==> src/rtl/uart_rx.sv <==
// rtl/uart_rx.sv - 8N1 serial receiver assembling bytes into a parallel word
module uart_rx #(
    parameter int output_width   = 48,
    parameter int cycles_per_bit = 391,
    parameter int timeout_bits   = 20
) (
    input  logic                    clk,
    input  logic                    reset,
    input  logic                    serial_in,
    output logic [output_width-1:0] bus_out,
    output logic                    valid,
    output logic                    frame_error,
    output logic                    busy
);

    // Mid-bit offset used to centre the start-bit sample; later bits step a full period.
    localparam logic [15:0] HALF       = 16'((cycles_per_bit - 1) / 2);
    localparam logic [15:0] BIT_LAST   = 16'(cycles_per_bit - 1);
    localparam logic [25:0] TIMEOUT_LAST = 26'(timeout_bits * cycles_per_bit - 1);
    localparam logic [2:0]  BYTE_LAST  = 3'(output_width / 8 - 1);

    typedef enum logic [2:0] {
        IDLE,
        START,
        DATA,
        STOP,
        WAIT_IDLE
    } state_t;

    state_t                  state_q,       state_d;
    logic                    sync_meta_q,   sync_meta_d;
    logic                    rx_s_q,        rx_s_d;
    logic [15:0]             clk_cnt_q,     clk_cnt_d;
    logic [2:0]              bit_idx_q,     bit_idx_d;
    logic [2:0]              byte_idx_q,    byte_idx_d;
    logic [7:0]              shift_q,       shift_d;
    logic [output_width-1:0] word_q,        word_d;
    logic [25:0]             idle_cnt_q,    idle_cnt_d;
    logic [output_width-1:0] bus_out_q,     bus_out_d;
    logic                    valid_q,       valid_d;
    logic                    frame_error_q, frame_error_d;
    logic                    busy_q,        busy_d;

    // Next-state logic: synchronizer shift, bit timing, byte/word assembly and error detection.
    always_comb begin
        state_d       = state_q;
        sync_meta_d   = serial_in;
        rx_s_d        = sync_meta_q;
        clk_cnt_d     = clk_cnt_q;
        bit_idx_d     = bit_idx_q;
        byte_idx_d    = byte_idx_q;
        shift_d       = shift_q;
        word_d        = word_q;
        idle_cnt_d    = idle_cnt_q;
        bus_out_d     = bus_out_q;
        valid_d       = 1'b0;
        frame_error_d = 1'b0;

        case (state_q)
            IDLE: begin
                if (!rx_s_q) begin
                    state_d    = START;
                    clk_cnt_d  = '0;
                    idle_cnt_d = '0;
                end else if (byte_idx_q != 3'd0) begin
                    // A partial word that sits too long is dropped and flagged.
                    if (idle_cnt_q == TIMEOUT_LAST) begin
                        frame_error_d = 1'b1;
                        byte_idx_d    = 3'd0;
                        idle_cnt_d    = '0;
                    end else begin
                        idle_cnt_d = idle_cnt_q + 26'd1;
                    end
                end
            end
            START: begin
                if (clk_cnt_q == HALF) begin
                    if (!rx_s_q) begin
                        state_d   = DATA;
                        clk_cnt_d = '0;
                        bit_idx_d = 3'd0;
                    end else begin
                        // Line went back high before mid start bit: treat as a glitch.
                        state_d = IDLE;
                    end
                end else begin
                    clk_cnt_d = clk_cnt_q + 16'd1;
                end
            end
            DATA: begin
                if (clk_cnt_q == BIT_LAST) begin
                    shift_d[bit_idx_q] = rx_s_q;
                    clk_cnt_d          = '0;
                    if (bit_idx_q == 3'd7) begin
                        state_d = STOP;
                    end else begin
                        bit_idx_d = bit_idx_q + 3'd1;
                    end
                end else begin
                    clk_cnt_d = clk_cnt_q + 16'd1;
                end
            end
            STOP: begin
                if (clk_cnt_q == BIT_LAST) begin
                    clk_cnt_d = '0;
                    if (rx_s_q) begin
                        word_d[{byte_idx_q, 3'b000} +: 8] = shift_q;
                        state_d = IDLE;
                        if (byte_idx_q == BYTE_LAST) begin
                            bus_out_d  = word_d;
                            valid_d    = 1'b1;
                            byte_idx_d = 3'd0;
                        end else begin
                            byte_idx_d = byte_idx_q + 3'd1;
                        end
                    end else begin
                        frame_error_d = 1'b1;
                        byte_idx_d    = 3'd0;
                        state_d       = WAIT_IDLE;
                    end
                end else begin
                    clk_cnt_d = clk_cnt_q + 16'd1;
                end
            end
            WAIT_IDLE: begin
                // Hold off until the line returns high so a break is not read as start bits.
                if (rx_s_q) begin
                    state_d = IDLE;
                end
            end
            default: begin
                state_d = IDLE;
            end
        endcase

        busy_d = (state_d == START) || (state_d == DATA) || (state_d == STOP) ||
                 (byte_idx_d != 3'd0);
    end

    // State and output registers with synchronous active-high reset.
    always_ff @(posedge clk) begin
        if (reset) begin
            state_q       <= IDLE;
            sync_meta_q   <= 1'b1;
            rx_s_q        <= 1'b1;
            clk_cnt_q     <= '0;
            bit_idx_q     <= 3'd0;
            byte_idx_q    <= 3'd0;
            shift_q       <= '0;
            word_q        <= '0;
            idle_cnt_q    <= '0;
            bus_out_q     <= '0;
            valid_q       <= 1'b0;
            frame_error_q <= 1'b0;
            busy_q        <= 1'b0;
        end else begin
            state_q       <= state_d;
            sync_meta_q   <= sync_meta_d;
            rx_s_q        <= rx_s_d;
            clk_cnt_q     <= clk_cnt_d;
            bit_idx_q     <= bit_idx_d;
            byte_idx_q    <= byte_idx_d;
            shift_q       <= shift_d;
            word_q        <= word_d;
            idle_cnt_q    <= idle_cnt_d;
            bus_out_q     <= bus_out_d;
            valid_q       <= valid_d;
            frame_error_q <= frame_error_d;
            busy_q        <= busy_d;
        end
    end

    assign bus_out     = bus_out_q;
    assign valid       = valid_q;
    assign frame_error = frame_error_q;
    assign busy        = busy_q;

endmodule
==> config.mk <==
export PLATFORM = asap7
export DESIGN_NAME = uart_rx
export DESIGN_NICKNAME = d
export VERILOG_FILES = /design/src/rtl/uart_rx.sv
export SDC_FILE = /design/constraint.sdc
export NUM_CORES = 1
export LEC_CHECK = 0
export ABC_AREA = 1
export BUFFER_PORTS_ARGS = -buffer_cell BUFx4_ASAP7_75t_R
export CAP_MARGIN = 0
export CORE_ASPECT_RATIO = 2
export CORE_MARGIN = 2
export CORE_UTILIZATION = 30
export CORNER = BC
export DETAILED_ROUTE_END_ITERATION = 10
export HOLD_SLACK_MARGIN = 2.0
export PLACE_DENSITY = 0.51
export REMOVE_ABC_BUFFERS = 1
export SLEW_MARGIN = 20
export SYNTH_ARGS = -nofsm -noshare
export SYNTH_HDL_FRONTEND = slang
export SYNTH_SLANG_ARGS = --single-unit
==> constraint.sdc <==
# times in ps, capacitances in fF
create_clock -name clk -period 210 [get_ports clk]
set_input_delay 21 -clock clk [delete_from_list [all_inputs] [get_ports clk]]
set_output_delay 21 -clock clk [all_outputs]
set_load 1 [all_outputs]
==> asap7_excerpts/config.mk <==
# Excerpt of asap7/config.mk
# The design's config.mk overrides what is set with ?=.
export DONT_USE_CELLS          = *x1p*_ASAP7* *xp*_ASAP7*
export DONT_USE_CELLS          += SDF* ICG*
export IO_PLACER_H             ?= M4
export IO_PLACER_V             ?= M5
export PLACE_DENSITY ?= 0.60
export MIN_ROUTING_LAYER       ?= M2
export MIN_CLK_ROUTING_LAYER   ?= M4
export MAX_ROUTING_LAYER       ?= M7
==> asap7_excerpts/tech.lef <==
# Excerpt of asap7/lef/asap7_tech_1x_201209.lef
LAYER M2
  TYPE ROUTING ;
  DIRECTION HORIZONTAL ;
  WIDTH 0.018 ;
  PITCH 0.045 0.036 ;
END M2
LAYER M3
  TYPE ROUTING ;
  DIRECTION VERTICAL ;
  PITCH 0.036 ;
  WIDTH 0.018 ;
END M3
LAYER M4
  TYPE ROUTING ;
  DIRECTION HORIZONTAL ;
  PITCH 0.048 ;
  WIDTH 0.024 ;
END M4
LAYER M5
  TYPE ROUTING ;
  DIRECTION VERTICAL ;
  PITCH 0.048 ;
  WIDTH 0.024 ;
END M5
LAYER M6
  TYPE ROUTING ;
  DIRECTION HORIZONTAL ;
  PITCH 0.064 ;
  WIDTH 0.032 ;
END M6
LAYER M7
  TYPE ROUTING ;
  DIRECTION VERTICAL ;
  PITCH 0.064 ;
  WIDTH 0.032 ;
  TYPE ROUTING ;
  DIRECTION VERTICAL ;
END M7
# Excerpt of asap7/lef/asap7sc7p5t_28_R_1x_220121a.lef
SITE asap7sc7p5t
  CLASS CORE ;
  SIZE 0.054 BY 0.270 ;
END asap7sc7p5t
==> asap7_excerpts/setRC.tcl <==
# Excerpt of asap7/setRC.tcl
# Resistance in kohm and capacitance in fF, per um of wire. Final timing uses extracted values instead.
set_layer_rc -layer M2 -resistance 4.62311E-02 -capacitance 1.84542E-01
set_layer_rc -layer M3 -resistance 3.63251E-02 -capacitance 1.53955E-01
set_layer_rc -layer M4 -resistance 2.03083E-02 -capacitance 1.89434E-01
set_layer_rc -layer M5 -resistance 1.93005E-02 -capacitance 1.71593E-01
set_layer_rc -layer M6 -resistance 1.18619E-02 -capacitance 1.76146E-01
set_layer_rc -layer M7 -resistance 1.25311E-02 -capacitance 1.47030E-01
set_wire_rc -signal -resistance 3.23151E-02 -capacitance 1.73323E-01
set_wire_rc -clock -resistance 5.13971E-02 -capacitance 1.44549E-01
==> asap7_excerpts/cells.lib <==
/* Excerpt of the cell library that the flow read, with its values unchanged. It holds, for a
   selection of cell families, the type with the most instances after synthesis of run 1. Some cells
   of the worst setup path after synthesis of run 1 are included. Some of that path's arcs have
   their delay table, in full. The other tables are samples, cut to their first index points. All
   files have the units and conditions of the first. Everything else is left out. */
/* asap7/lib/NLDM/asap7sc7p5t_AO_RVT_FF_nldm_211120.lib.gz */
library (asap7sc7p5t_AO_RVT_FF_nldm_211120) {
  delay_model : table_lookup;
  capacitive_load_unit (1,ff);
  leakage_power_unit : "1pW";
  time_unit : "1ps";
  voltage_unit : "1V";
  input_threshold_pct_fall : 50;
  input_threshold_pct_rise : 50;
  nom_temperature : 0;
  nom_voltage : 0.77;
  output_threshold_pct_fall : 50;
  output_threshold_pct_rise : 50;
  slew_lower_threshold_pct_fall : 10;
  slew_lower_threshold_pct_rise : 10;
  slew_upper_threshold_pct_fall : 90;
  slew_upper_threshold_pct_rise : 90;
  operating_conditions (PVT_0P77V_0C) {
    process : 1;
    temperature : 0;
    voltage : 0.77;
  }
  lu_table_template (delay_template_7x7_x1) {
    variable_1 : input_net_transition;
    variable_2 : total_output_net_capacitance;
  }
  cell (AO21x1_ASAP7_75t_R) {
    area : 0.08748;
    pin (Y) {
      direction : output;
      function : "(A1 * A2) + (B)";
      max_capacitance : 46.08;
      timing () {
        related_pin : "A1";
        timing_sense : positive_unate;
        timing_type : combinational;
        cell_fall (delay_template_7x7_x1) {
          index_1 ("5, 10, 20, 40, 80, 160, 320");
          index_2 ("0.72, 1.44, 2.88, 5.76, 11.52, 23.04, 46.08");
          values ( \
            "14.2571, 16.4411, 20.2241, 27.1479, 40.5492, 67.1766, 120.356", \
            "15.7496, 17.9323, 21.7202, 28.649, 42.0583, 68.6894, 121.87", \
            "18.6259, 20.8265, 24.6215, 31.5558, 44.9752, 71.6158, 124.8", \
            "22.8343, 25.0844, 28.9883, 36.0342, 49.4996, 76.1285, 129.303", \
            "28.8652, 31.261, 35.103, 42.2648, 55.7363, 82.5066, 135.692", \
            "37.7409, 40.306, 44.4185, 51.5643, 65.0574, 91.8543, 145.171", \
            "51.3679, 54.197, 58.655, 65.942, 79.5256, 106.239, 159.547" \
          );
        }
      }
    }
    pin (A1) {
      direction : input;
      capacitance : 0.620008;
    }
    pin (A2) {
      direction : input;
      capacitance : 0.634173;
    }
    pin (B) {
      direction : input;
      capacitance : 0.634463;
    }
  }
}
/* asap7/lib/NLDM/asap7sc7p5t_INVBUF_RVT_FF_nldm_220122.lib.gz */
library (asap7sc7p5t_INVBUF_RVT_FF_nldm_211120) {
  cell (INVx1_ASAP7_75t_R) {
    area : 0.04374;
    leakage_power () {
      value : 32.6162;
    }
    pin (Y) {
      direction : output;
      function : "!A";
      max_capacitance : 46.08;
    }
    pin (A) {
      direction : input;
      capacitance : 0.683716;
    }
  }
}
/* asap7/lib/NLDM/asap7sc7p5t_OA_RVT_FF_nldm_211120.lib.gz */
library (asap7sc7p5t_OA_RVT_FF_nldm_211120) {
  power_lut_template (power_template_7x7_x1) {
    variable_1 : input_transition_time;
    variable_2 : total_output_net_capacitance;
  }
  cell (OA21x2_ASAP7_75t_R) {
    area : 0.10206;
    leakage_power () {
      value : 118.393;
    }
    pin (Y) {
      direction : output;
      function : "(A1 * B) + (A2 * B)";
      max_capacitance : 92.16;
      internal_power () {
        related_pin : "B";
        when : "(!A1 * A2)";
        rise_power (power_template_7x7_x1) {
          index_1 ("5, 10");
          index_2 ("1.44, 2.88");
          values ( \
            "0.2211, 0.231332", \
            "0.215092, 0.224645" \
          );
        }
      }
    }
    pin (A1) {
      direction : input;
      capacitance : 0.618357;
    }
    pin (A2) {
      direction : input;
      capacitance : 0.64849;
    }
    pin (B) {
      direction : input;
      capacitance : 0.636321;
    }
  }
}
/* asap7/lib/NLDM/asap7sc7p5t_SIMPLE_RVT_FF_nldm_211120.lib.gz */
library (asap7sc7p5t_SIMPLE_RVT_FF_nldm_250407) {
  lu_table_template (delay_template_7x7) {
    variable_1 : input_net_transition;
    variable_2 : total_output_net_capacitance;
  }
  cell (NOR2x2_ASAP7_75t_R) {
    area : 0.1458;
    pin (Y) {
      direction : output;
      function : "(!A * !B)";
      max_capacitance : 92.16;
      timing () {
        related_pin : "A";
        timing_sense : negative_unate;
        timing_type : combinational;
        cell_fall (delay_template_7x7) {
          index_1 ("5, 10, 20, 40, 80, 160, 320");
          index_2 ("1.44, 2.88, 5.76, 11.52, 23.04, 46.08, 92.16");
          values ( \
            "6.93264, 8.73211, 12.1946, 18.9811, 32.4361, 59.2911, 112.931", \
            "8.44666, 10.2645, 13.7471, 20.5541, 34.041, 60.8854, 114.546", \
            "10.7156, 13.02, 16.8879, 23.7455, 37.2477, 64.1424, 117.774", \
            "13.7775, 16.8085, 21.8272, 29.9906, 43.7167, 70.5953, 124.258", \
            "17.9366, 21.8517, 28.4557, 39.1611, 55.9979, 83.5882, 137.283", \
            "23.6692, 28.6913, 37.2894, 51.4539, 73.5418, 107.884, 163.325", \
            "31.7071, 38.2692, 49.5177, 67.7089, 96.9505, 142.348, 211.687" \
          );
        }
      }
    }
    pin (A) {
      direction : input;
      capacitance : 2.10831;
    }
    pin (B) {
      direction : input;
      capacitance : 2.22658;
    }
  }
}
/* asap7/lib/NLDM/asap7sc7p5t_SEQ_RVT_FF_nldm_220123.lib */
library (asap7sc7p5t_SEQ_RVT_FF_nldm_220123) {
  power_lut_template (passive_power_template_7x1) {
    variable_1 : input_transition_time;
  }
  cell (DFFHQNx1_ASAP7_75t_R) {
    area : 0.2916;
    leakage_power () {
      value : 150.698;
    }
    pin (QN) {
      direction : output;
      function : "IQN";
      max_capacitance : 46.08;
    }
    pin (CLK) {
      direction : input;
      capacitance : 0.52201;
      internal_power () {
        when : "(!D * !QN)";
        fall_power (passive_power_template_7x1) {
          index_1 ("5, 10, 20");
          values ( \
            "0.729938, 0.724046, 0.718802" \
          );
        }
      }
    }
    pin (D) {
      direction : input;
      capacitance : 0.62135;
    }
    ff (IQN,IQNN) {
      clocked_on : "CLK";
      next_state : "!D";
    }
  }
}
# After elaboration in Yosys (flattened, before gate mapping)

Index checks and enable logic that the tools add are counted.

Bits of input ports: 3
Logic and storage cells: 97
Output and inout port bits: 51
Bits in registers: 160

Shift operators: 2
Bitwise gates (word level): 3
Add/sub/neg operators: 5
Order comparisons: 2
Equality and inequality tests: 17
Reductions and logical operators: 16
Multiplexer cells: 39

Operators with widths:

| cell                   | number |
|---|---|
| $mux 26                | 3 |
| $mux 3                 | 17 |
| $bwmux 48              | 1 |
| $mux 16                | 3 |
| $pmux 16 s3            | 1 |
| $shift 8x8->48 const A | 1 |
| $shiftx 8x8->48        | 1 |
| $add 26x1->26 const B  | 1 |
| $eq 26x13->1 const B   | 1 |
| $add 16x1->16 const B  | 1 |
| $eq 16x8->1 const B    | 1 |
| $eq 16x9->1 const B    | 1 |
| $pmux 3 s5             | 1 |
| $eq 3x2->1 const B     | 4 |
| $pmux 3 s2             | 2 |
| $eq 3x3->1 const B     | 3 |
| $reduce_bool 3->1      | 3 |
| $bwmux 8               | 1 |
| $ne 2x2->1 const B     | 4 |
| $neg 6->8              | 1 |
| $mux 1                 | 7 |
| $add 3x1->3 const B    | 2 |
| $eq 3x1->1 const B     | 2 |
| $reduce_and 5->1       | 1 |
| 16 further kinds       | 21 |

# Longest topological paths before layout

Gate-level depths: netlist of run 1.

Depth in word-level cells: 8
Mapped depth: 11
Depth with buffers taken out: 11

# Worst setup path before layout of run 1

No wires, ideal clock.

Path kind: register -> register
Start point: register clk_cnt_q[9]
End point: register bus_out_q[24], in the netlist bus_out[24]
Arrival: 204.6 ps
Cell stages (with the launch flop): 10
Setup slack: -9.5 ps
Cell sequence: DFFHQNx1 NAND2x1 NOR3x1 NAND2x1 NOR2x2 AND3x4 BUFx3 BUFx3 AO21x1 AOI21x1

Longest elaborated chain between the ends: 2

Ends and longest elaborated chain:

| element                    | RTL line | source |
|---|---|---|
| from (decl)                | 33       | `logic [15:0] clk_cnt_q, clk_cnt_d;` |
| from (signal assigned)     | 160      | `clk_cnt_q <= clk_cnt_d;` |
| $eq 16x9->1                | 104      | `if (clk_cnt_q == BIT_LAST) begin` |
| $reduce_and 4->1 (no line) | --       |  |
| to (signal assigned)       | 166      | `bus_out_q <= bus_out_d;` |
| to (decl)                  | 39       | `logic [output_width-1:0] bus_out_q, bus_out_d;` |

No other way between the ends.
A chain may end at the register's enable or synchronous reset.

# Worst setup path in the final report of run 1

Start point: register clk_cnt_q[15]
End point: register bus_out_q[0], in the netlist bus_out[0]

The elaborated chain is that of the path after synthesis.

# The excerpt's cells in the synthesized netlist of run 1

Cells by type:

| library cell     | number | total area (µm²) |
|---|---|---|
| DFFHQNx1         | 152    | 44.323 |
| INVx1            | 126    | 5.511 |
| OA21x2           | 92     | 9.390 |
| AO21x1           | 85     | 7.436 |
| NOR2x2           | 8      | 1.166 |
| other types (30) | 484    | 49.762 |
| all cells        | 947    | 117.588 |

# Worst setup path after synthesis of run 1, arc by arc

No wires, ideal clock.

Path kind: register -> register
Launch clock arrival: 0.0 ps

Arcs:

| library cell | pins      | edge in and out | slew at the input (ps) | load (fF) | arc delay (ps) | output arrival (ps) |
|---|---|---|---|---|---|---|
| DFFHQNx1     | CLK to QN | rise to fall    | 0.0                    | 4.82      | 46.0           | 46.0 |
| NAND2x1      | A to Y    | fall to rise    | 33.8                   | 1.44      | 18.0           | 64.0 |
| NOR3x1       | A to Y    | rise to fall    | 19.9                   | 1.05      | 11.1           | 75.1 |
| NAND2x1      | A to Y    | fall to rise    | 17.8                   | 3.88      | 20.7           | 95.8 |
| NOR2x2       | A to Y    | rise to fall    | 29.4                   | 6.70      | 20.4           | 116.2 |
| AND3x4       | A to Y    | fall to fall    | 25.2                   | 3.17      | 23.7           | 139.9 |
| BUFx3        | A to Y    | fall to fall    | 9.2                    | 6.18      | 18.2           | 158.1 |
| BUFx3        | A to Y    | fall to fall    | 13.4                   | 6.12      | 19.5           | 177.6 |
| AO21x1       | A1 to Y   | fall to fall    | 13.4                   | 1.24      | 18.3           | 195.9 |
| AOI21x1      | B to Y    | fall to rise    | 9.9                    | 0.62      | 8.7            | 204.6 |

Arrival: 204.6 ps
Required time: 195.1 ps
Setup slack: -9.5 ps

==> results of run 1 <==
## where the power goes
group	leakage [nW]	total [W]	switching (W)	internal (W)
registers	25.2	0.00110	0.00000145	0.00110
logic	74.3	0.000124	0.0000684	0.0000552
clock network	7.42	0.00149	0.000545	0.000945
total	107	0.00271	0.000615	0.00210
## area by class of cell
cell class | instances | share of cell area, %
multi-input cells | 612 | 43.28
clock buffers | 23 | 4.582
inverters | 132 | 4.105
flip-flops and latches | 152 | 30.25
clock inverters | 9 | 0.8847
well taps | 206 | 4.095
repair buffers | 189 | 12.80
## repair_timing
item                       in CTS  in global routing
setup endpoints to repair      12                 83
hold buffers                    3                  0
hold endpoints to repair        1                  0
setup buffers                   3                 24
resized for setup               0                 30
pin swaps                       5                 38
gates cloned                    0                  3
## kinds of logic (layout without fill, tap and decap cells)
family | after synthesis | in the layout | synth area share (%)
compound gates | 305 | 305 | 27.20
simple gates | 301 | 301 | 25.60
buf+inv | 183 | 353 | 8.679
flops | 152 | 152 | 37.69
xor+xnor | 6 | 6 | 0.8184
## registers in the layout, indices dropped and copies added, names as in the netlist, 3 cells and up
signal / count
bit_idx_q: 3
bus_out: 48
byte_idx_q: 3
clk_cnt_q: 16
idle_cnt_q: 26
shift_q: 8
state_q: 3
word_q: 40
## path summary, 6_finish.rpt
path / start / to / slack, ps / cells after the start
hold / removal: reset / clk_cnt_q[15] / 8 / 3
setup reg to reg: clk_cnt_q[15] / bus_out[0] / -4 / 7
hold reg to reg: rx_s_d / rx_s_q / 32 / 1
setup / recovery: clk_cnt_q[15] / bus_out[0] / -4 / 7
## layer usage
metal,vias up,track usage (%),wire (um)
M7,-,0,0
M6,0,0,0
M5,0,2.067,90
M4,53,1.039,104
M3,213,13.57,1575
M2,4415,10.18,917
M1,3411,-,-
## per-stage QoR
stage	instances	hold slack [ps]	setup TNS, ps
floorplan	896	15.73	-7641
global placement	1258	33.90	-26.96
detailed placement	1258	31.89	-43.23
CTS	1296	5.757	-7.700
global route	1323	8.698	-194.9
finish	1323	8.100	-15.41
## critical path, cell delays in order, from the launching register on
cell	delay (ps)
DFFHQNx1	42
AND4x1	29
NAND2x2	12
NOR2x2	15
AND3x4	25
BUFx6f	17
OA21x2	26
OA21x2	15
## cell usage after synthesis, types with 2 or more instances
cell	count	area, um^2
INVx2	4	0.2333
OA21x2	92	9.390
NAND3x1	15	2.406
AND2x2	35	3.062
DFFHQNx1	152	44.32
OAI21x1	21	2.449
AND4x1	6	0.6124
NAND2x1	92	8.048
XOR2x2	6	0.9623
OR4x1	4	0.4082
INVx3	2	0.1458
INVx1	126	5.511
BUFx2	36	2.624
BUFx3	8	0.6998
NAND3x2	2	0.5832
OR2x2	5	0.4374
NOR2x2	8	1.166
AND3x1	35	3.062
AO21x1	85	7.436
AOI211x1	2	0.3499
NOR2x1	73	6.386
AOI21x1	83	9.681
AND5x1	2	0.2333
NAND2x2	4	0.5832
NOR3x1	16	2.566
BUFx6f	6	0.8748
OA211x2	19	2.216
==> out/results.ini, run 1 <==
[detailed_routing]
ant_nets = 0
drt-total-wl_um = 2689
viasPerCell = 6.116
wl_per_cell_um = 2.033
dr.pass1.iters = 4
drcViolationCount = 0
vias = 8092
drtIter0Drc = 160

[grt]
grt_pass1_vias = 7831
grt_pass1_wl_um = 4113
grt_max_degree = 67
track_usage_pct = 5.631
overflow = 0

[clock_tree]
cts_buffer_depth = 2
cts_root_buf = BUFx8
cts_buffers = 17
cts_max_level = 4
clkSlewWorstSetupHoldPaths_ps = 11
clk_latency_ps = 61
cts_sinks = 152
cts_tree = built

[run]
maxCapViolations = 0

[placement]
globalplace.congestion = 0.5996
portBuffers = 53
pre_cts_ws_ps = -5.265
place_area_um2 = 134.7
dp_hpwl_um = 2035

[timing]
rsz0062_at_grt = yes
min_period_over_period_pct = 101.7
layout_min_cycle_time_ps = 213.6
skew_ps = 5.432
finalWorstSetupSlack_ps = -3.580
finalHoldViolCount = 0
relSlewSlack_pct = 57.27
final_max_slew_viol_count = 0
max_freq_mhz = 4682
tightest_slew_ps = 136.7
setup_violations = 7

[floorplan]
initial_utilization_pct = 30.35
die-area_um2 = 575.9
die_h_um = 32.00
core_um2 = 387.4
io-pin-count = 54
dieWidth_um = 18.00
rows = 103

[yosys]
synth-seq-cells = 152
synth_area_um2 = 117.6
synthFlopType = DFFHQNx1
synth-seq-area-share_pct = 37.69
yosysUniqueCellTypes = 35
avgSynthCellArea_um2 = 0.1242
postSynth.asyncResetShare_pct = 0
syn_inst = 947
ys_warn_count = 1

[worst_setup_path]
cp.required_ps = 261
arrival_ps = 265
crit_type = reg2reg
cp_max_fo = 31
startpoint_type = flop
worst_setup_path_end_kind = flop

[pwr]
powerDensity_mw_per_mm2 = 18500
p_leak_nw = 106.9
p_total_w = 0.002713
ir_drop_uv = 8749

[finish]
final_area_um2 = 146.7
n_antenna_cell = 0
area_growth_pct = 24.74
multi_input_area_um2 = 63.48
ff_latch_area_um2 = 44.37
final_common_cell = DFFHQNx1
final_cell_mix = DFFHQNx1 (149), INVx1 (123), BUFx3 (105)
fill_cells = 1893
postLayoutCoreUtil_pct = 37.86
layout-drive-gt1-share_pct = 37.06
finalNetCount = 1107

[outcome]
violations = setup timing
status = finished, violations left

[hold_path]
hold_path.class = in2reg

(Power assumes the default switching activity.)
==> run 2: changes to the inputs <==
Settings changed: CAP_MARGIN 0 to 20, PLACE_DENSITY 0.51 to not set.
==> run 2 against run 1 <==
The run still ends with setup timing unresolved. Non-clock buffer count is 15 lower. Die area stayed put. Combinational power hardly changed. Wire length is 8.3% lower. Clock skew is 0.69 ps higher. Design area is 0.72% lower. Sequential share of layout area is 0.21 points higher. Global-route usage is 0.32 points lower. Register-to-register slack better by 3 ps. Worst setup slack better by 2.6 ps. Count of clock-buffer cells in the layout is 5 higher. Largest cell class unchanged.
==> out/results.ini, run 2 (synthesis results as in run 1) <==
[timing]
holdWs_ps = 8.751  ; +0.6518 ps
rsz0062_at_grt = yes
setup_violations = 2  ; -5
skew_ps = 6.118  ; +0.6856 ps
final_max_slew_viol_count = 0  ; unchanged
finalWorstSetupSlack_ps = -1.016  ; +2.564 ps
min_period_over_period_pct = 100.5  ; -1.2 points
relSlewSlack_pct = 55.28  ; -2.0 points
layout_min_cycle_time_ps = 211.0  ; -2.564 ps
finalHoldViolCount = 0  ; unchanged
tightest_slew_ps = 143.1  ; +6.378 ps
max_freq_mhz = 4739  ; +1.2%

[grt]
grt_pass1_vias = 7834  ; +0.038%
overflow = 0  ; unchanged
track_usage_pct = 5.311  ; -0.32 points
grt_pass1_wl_um = 3933  ; -4.4%
grt_max_degree = 67  ; unchanged

[detailed_routing]
ant_nets = 0  ; unchanged
drtIter0Drc = 128  ; -20%
vias = 7978  ; -1.4%
dr.pass1.iters = 4  ; unchanged
viasPerCell = 6.099  ; -0.28%
drt-total-wl_um = 2466  ; -8.3%
drcViolationCount = 0  ; unchanged
wl_per_cell_um = 1.885  ; -7.2%

[clock_tree]
clkSlewWorstSetupHoldPaths_ps = 10  ; about the same
cts_root_buf = BUFx8
cts_buffers = 17  ; unchanged
cts_buffer_depth = 2  ; unchanged
cts_tree = built
cts_sinks = 152  ; unchanged
cts_max_level = 4  ; unchanged
clk_latency_ps = 62  ; about the same

[placement]
portBuffers = 53  ; unchanged
globalplace.congestion = 0.5531  ; -7.8%
dp_hpwl_um = 1883  ; -7.5%

[outcome]
status = finished, violations left
violations = setup timing

[worst_setup_path]
crit_cells = 10  ; +3
slowest_stage = DFFHQNx1
startpoint_type = flop
slowest_delay_ps = 40  ; -2 ps
r2r_cells = 10  ; +3
worst_setup_path_end_kind = flop
r2r_setup_slack_ps = -1  ; +3 ps
arrival_ps = 262  ; -3 ps
crit_family = simple AND/OR/NAND/NOR gates
crit_chain = AND4x1 > NAND2x2 > BUFx3 > NOR2x1 > NAND2x1 > AOI21x1 > NOR2x2 > BUFx6f > NOR2x1 > OA21x2
crit_type = reg2reg
cp.required_ps = 261  ; about the same
cpMostUsedCell = NOR2x1
reg2reg_from = clk_cnt_q[14]
r2r-end = clk_cnt_q[5]
cp_max_fo = 8  ; -74%
cp.buffers_inverters = 2  ; +1

[finish]
n_antenna_cell = 0  ; unchanged
area_growth_pct = 23.84
final_cell_mix = DFFHQNx1 (150), INVx1 (123), BUFx3 (101)
largest_register_ffs = 48  ; unchanged
final_common_cell = DFFHQNx1
finalNetCount = 1092  ; -1.4%
layout-drive-gt1-share_pct = 36.39  ; -0.68 points
multi_input_area_um2 = 63.89  ; +0.64%
ff_latch_area_um2 = 44.35  ; about the same
fill_cells = 1853  ; -2.1%

[pwr]
ir_drop_uv = 7930  ; -9.4%
p_total_w = 0.002801  ; +3.3%
powerDensity_mw_per_mm2 = 19240  ; +4.0%
p_leak_nw = 104.2  ; -2.5%

[floorplan]
rows = 103  ; unchanged
die_h_um = 32.00  ; unchanged
core_um2 = 387.4  ; unchanged
io-pin-count = 54  ; unchanged
die-area_um2 = 575.9  ; unchanged
initial_utilization_pct = 30.35  ; unchanged
dieWidth_um = 18.00  ; unchanged

[hold_path]
min-delay-start = reset
hold_path.class = in2reg
hold_depth = 4  ; +1
whs_endpoint = idle_cnt_q[1]

[run]
maxCapViolations = 0  ; unchanged

run 2: changes by cell type in the layout (fill, tap and decap cells not counted), sizes merged:
cell	before	now
BUF	212	202
INV	139	135
CKINVDC	2	1
run 2: cell type report:
type / count / area share [%]
repair buffers: 174 / 11.69
clock buffers: 28 / 5.316
well taps: 206 / 4.125
inverters: 132 / 4.125
flip-flops and latches: 152 / 30.46
clock inverters: 4 / 0.4105
multi-input cells: 612 / 43.87
run 2: worst max path at each step:
stage,startpoint,to,slack (ps)
2_1_floorplan,rx_s_q,bus_out[36],-112
3_3_place_gp,clk_cnt_q[0],bus_out[4],-14
3_5_place_dp,clk_cnt_q[0],bus_out[1],-14
4_1_cts,clk_cnt_q[12],busy,-0.8
5_1_grt,clk_cnt_q[14],clk_cnt_q[2],-4
6_report,clk_cnt_q[14],clk_cnt_q[5],-1
run 2: worst register-to-register path: cells and delay by family (launching register included):
family,cells,stage delay [ps]
buffers and inverters,2,40
and+or+nand+nor,6,90
DFF,1,40
AOI/OAI and AO/OA,2,31
run 2: where the power goes:
group | internal [W] | leakage, nW | switching (W)
combinational | 0.0000554 | 71.2 | 0.0000675
clock | 0.00106 | 7.98 | 0.000522
sequential | 0.00110 | 25.1 | 0.00000193
run 2: layer usage:
| layer | wire, um | track usage, % | part of all wire [%] | up-vias |
|---|---|---|---|---|
| M1 | - | - | - | 3381 |
| M2 | 867 | 9.558 | 35 | 4354 |
| M3 | 1441 | 12.79 | 58 | 203 |
| M4 | 98 | 1.372 | 4.0 | 40 |
| M5 | 58 | 1.618 | 2.4 | 0 |
| M6 | 0 | 0 | 0 | 0 |
| M7 | 0 | 0 | 0 | - |
run 2: repair_timing:
| action | 4_1_cts | 5_1_grt |
|---|---|---|
| endpoints found under the setup margin | 36 | 60 |
| gates resized for setup | 12 | 16 |
| setup buffers | 5 | 16 |
| pin swaps | 7 | 28 |
| hold buffers | 3 | 0 |
| endpoints found under the hold margin | 1 | 0 |
run 2: per-stage QoR:
step / utilization [%] / instances / setup WS (ps) / cell area, um^2 / TNS [ps]
floorplan: - / 896 / -111.8 / 113.3 / -7641
CTS: 36.99 / 1292 / -0.7654 / 143.3 / -1.335
global route: 37.59 / 1308 / -4.092 / 145.6 / -23.71
finish: 37.59 / 1308 / -1.016 / 145.6 / -1.699
detailed placement: 34.57 / 1252 / -14.39 / 133.9 / -278.1
global placement: 34.57 / 1252 / -13.91 / 133.9 / -266.6
==> run 3: changes to the inputs <==
Settings changed: BUFFER_PORTS_ARGS -buffer_cell BUFx4_ASAP7_75t_R to not set, DONT_BUFFER_PORTS set to 1.
==> run 3 against run 2 <==
The run still ends with setup timing unresolved. Largest power group unchanged. Final cell count fell by 3.6%. Die area unchanged. Flip-flop and latch count stayed put. Sequential share of layout area increased by 1.2 points. Hold slack gained 2.9 ps.
==> out/results.ini, run 3 (synthesis results as in run 1) <==
[timing]
setup_violations = 2  ; unchanged
finalHoldViolCount = 0  ; unchanged
final_max_slew_viol_count = 0  ; unchanged
layout_min_cycle_time_ps = 210.2  ; -0.8382 ps
max_freq_mhz = 4758  ; +0.40%
min_period_over_period_pct = 100.1  ; -0.40 points
rsz0062_at_grt = yes
finalWorstSetupSlack_ps = -0.1773  ; +0.8382 ps
skew_ps = 8.464  ; +2.346 ps
relSlewSlack_pct = 69.09  ; +14 points
tns_ps = -0.3485  ; +1.350 ps
tightest_slew_ps = 98.90  ; -44.21 ps

[placement]
dp_hpwl_um = 1913  ; +1.6%
pre_cts_ws_ps = -2.740  ; +11.65 ps
dpl.cell_count = 1206  ; -3.7%
portBuffers = 0  ; -100%
globalplace.congestion = 0.5617  ; +1.6%

[floorplan]
initial_utilization_pct = 30.35  ; unchanged
die_h_um = 32.00  ; unchanged
dieWidth_um = 18.00  ; unchanged
rows = 103  ; unchanged
io-pin-count = 54  ; unchanged
die-area_um2 = 575.9  ; unchanged
core_um2 = 387.4  ; unchanged

[finish]
fill_cells = 1898  ; +2.4%
area_growth_pct = 19.29
stdcell_count = 1261  ; -3.6%
layout-drive-gt1-share_pct = 32.42  ; -4.0 points
finalNetCount = 1045  ; -4.3%
n_antenna_cell = 0  ; unchanged
ff_latch_area_um2 = 44.34  ; about the same
final_common_cell = DFFHQNx1
final_cell_mix = DFFHQNx1 (151), INVx1 (126), BUFx3 (94)
largest_register_ffs = 48  ; unchanged
multi_input_area_um2 = 63.23  ; -1.0%

[worst_setup_path]
slowest_delay_ps = 44  ; +4 ps
startpoint_type = flop
crit_cells = 8  ; -2
worstSetupStartpoint = clk_cnt_q[0]
crit_chain = NAND2x1 > NOR3x1 > NAND2x1 > NOR2x2 > AND3x4 > BUFx12f > AO21x1 > AOI21x1
cpMostUsedCell = NAND2x1
arrival_ps = 258  ; -4 ps
slowest_stage = DFFHQNx1
reg2reg_from = clk_cnt_q[0]
cp_max_fo = 30  ; +22
r2r_cells = 8  ; -2
crit_family = simple AND/OR/NAND/NOR gates
crit_type = reg2reg
cp.buffers_inverters = 1  ; -1
cp.required_ps = 258  ; -3 ps
worst_setup_path_end_kind = flop

[hold_path]
hold_depth = 5  ; +1
min-delay-start = serial_in
hold_path.class = in2reg

[clock_tree]
cts_buffer_depth = 2  ; unchanged
clkSlewWorstSetupHoldPaths_ps = 11  ; about the same
clk_latency_ps = 64  ; +2 ps
cts_sinks = 152  ; unchanged
cts_max_level = 4  ; unchanged
cts_buffers = 17  ; unchanged
cts_tree = built
cts_root_buf = BUFx8

[run]
maxCapViolations = 0  ; unchanged

[detailed_routing]
vias = 7801  ; -2.2%
ant_nets = 0  ; unchanged
viasPerCell = 6.186  ; +1.4%
wl_per_cell_um = 1.999  ; +6.0%
drcViolationCount = 0  ; unchanged
dr.pass1.iters = 4  ; unchanged
drtIter0Drc = 79  ; -38%
drt-total-wl_um = 2521  ; +2.2%

[pwr]
switching_share_pct = 22.56  ; +1.5 points
powerDensity_mw_per_mm2 = 19170  ; -0.32%
p_seq_share_pct = 40.9  ; +1.6 points
p_clk_share_pct = 54.5  ; -1.8 points
p_int_w = 0.002083  ; -5.7%
ir_drop_uv = 7653  ; -3.5%
switchingPower_w = 0.0006067  ; +2.6%
p_total_w = 0.002690  ; -4.0%
p_leak_nw = 99.00  ; -5.0%
power_frac_comb_pct = 4.6  ; +0.2 points

[grt]
track_usage_pct = 5.328  ; +0.017 points
overflow = 0  ; unchanged
grt_pass1_wl_um = 3907  ; -0.66%
grt_pass1_vias = 7555  ; -3.6%
grt_max_degree = 67  ; unchanged

[outcome]
status = finished, violations left
violations = setup timing

-- run 3: changes by cell type in the layout (fill, tap and decap cells not counted), moves of 4 or more --
| cell | delta |
|---|---|
| BUFx2 | +5 |
| BUFx4f | -4 |
| BUFx6f | +5 |
| BUFx3 | -7 |
| BUFx4 | -53 |
-- run 3: final timing paths --
check	endpoint	slack, ps
max	bus_out[24]	-0.2
min	rx_s_d	12
max reg2reg	bus_out[24]	-0.2
min reg2reg	rx_s_q	31
-- run 3: power groups by stage --
stage / registers (W) / clock network [W] / logic (W)
2_1_floorplan: 0.00113 / 0 / 0.0000794
3_3_place_gp: 0.00113 / 0 / 0.000108
3_5_place_dp: 0.00113 / 0 / 0.000108
4_1_cts: 0.00110 / 0.00148 / 0.000125
5_1_grt: 0.00110 / 0.00152 / 0.000130
6_report: 0.00110 / 0.00147 / 0.000124
-- run 3: area by class of cell --
type	instances	share of cell area [%]
Inverter	132	4.262
Sequential cell	152	31.61
Timing Repair Buffer	127	9.136
Clock inverter	10	0.9562
Multi-Input combinational cell	612	45.08
Clock buffer	22	4.677
Tap cell	206	4.282
-- run 3: per-stage QoR --
step,hold slack (ps),utilization [%],instance area [um^2]
3_5_place_dp,26.32,33.40,129.4
4_1_cts,9.368,35.67,138.2
3_3_place_gp,26.17,33.40,129.4
6_report,11.60,36.20,140.3
2_1_floorplan,15.73,-,113.3
5_1_grt,10.98,36.20,140.3
-- run 3: worst min-delay path, stage by stage --
cell and delay (ps):
BUFx2 10, BUFx2 12, BUFx2 12, OR2x2 15, BUFx2 12
-- run 3: timing repair --
action                                  4_1_cts  5_1_grt
resized for setup                             1       17
setup buffers                                 4        7
endpoints found under the setup margin        6       52
gates cloned                                  0        2
pin swaps                                     2       21
endpoints found under the hold margin        66        5
hold buffers                                  6        2
-- run 3: per-layer routing --
| metal | wire [um] | share of wire, % | vias to the layer above | GRT usage, % |
|---|---|---|---|---|
| M7 | 0 | 0 | - | 0 |
| M6 | 0 | 0 | 0 | 0 |
| M5 | 63 | 2.5 | 0 | 1.680 |
| M4 | 128 | 5.1 | 49 | 1.447 |
| M3 | 1483 | 59 | 221 | 12.73 |
| M2 | 845 | 34 | 4244 | 9.589 |
| M1 | - | - | 3287 | - |
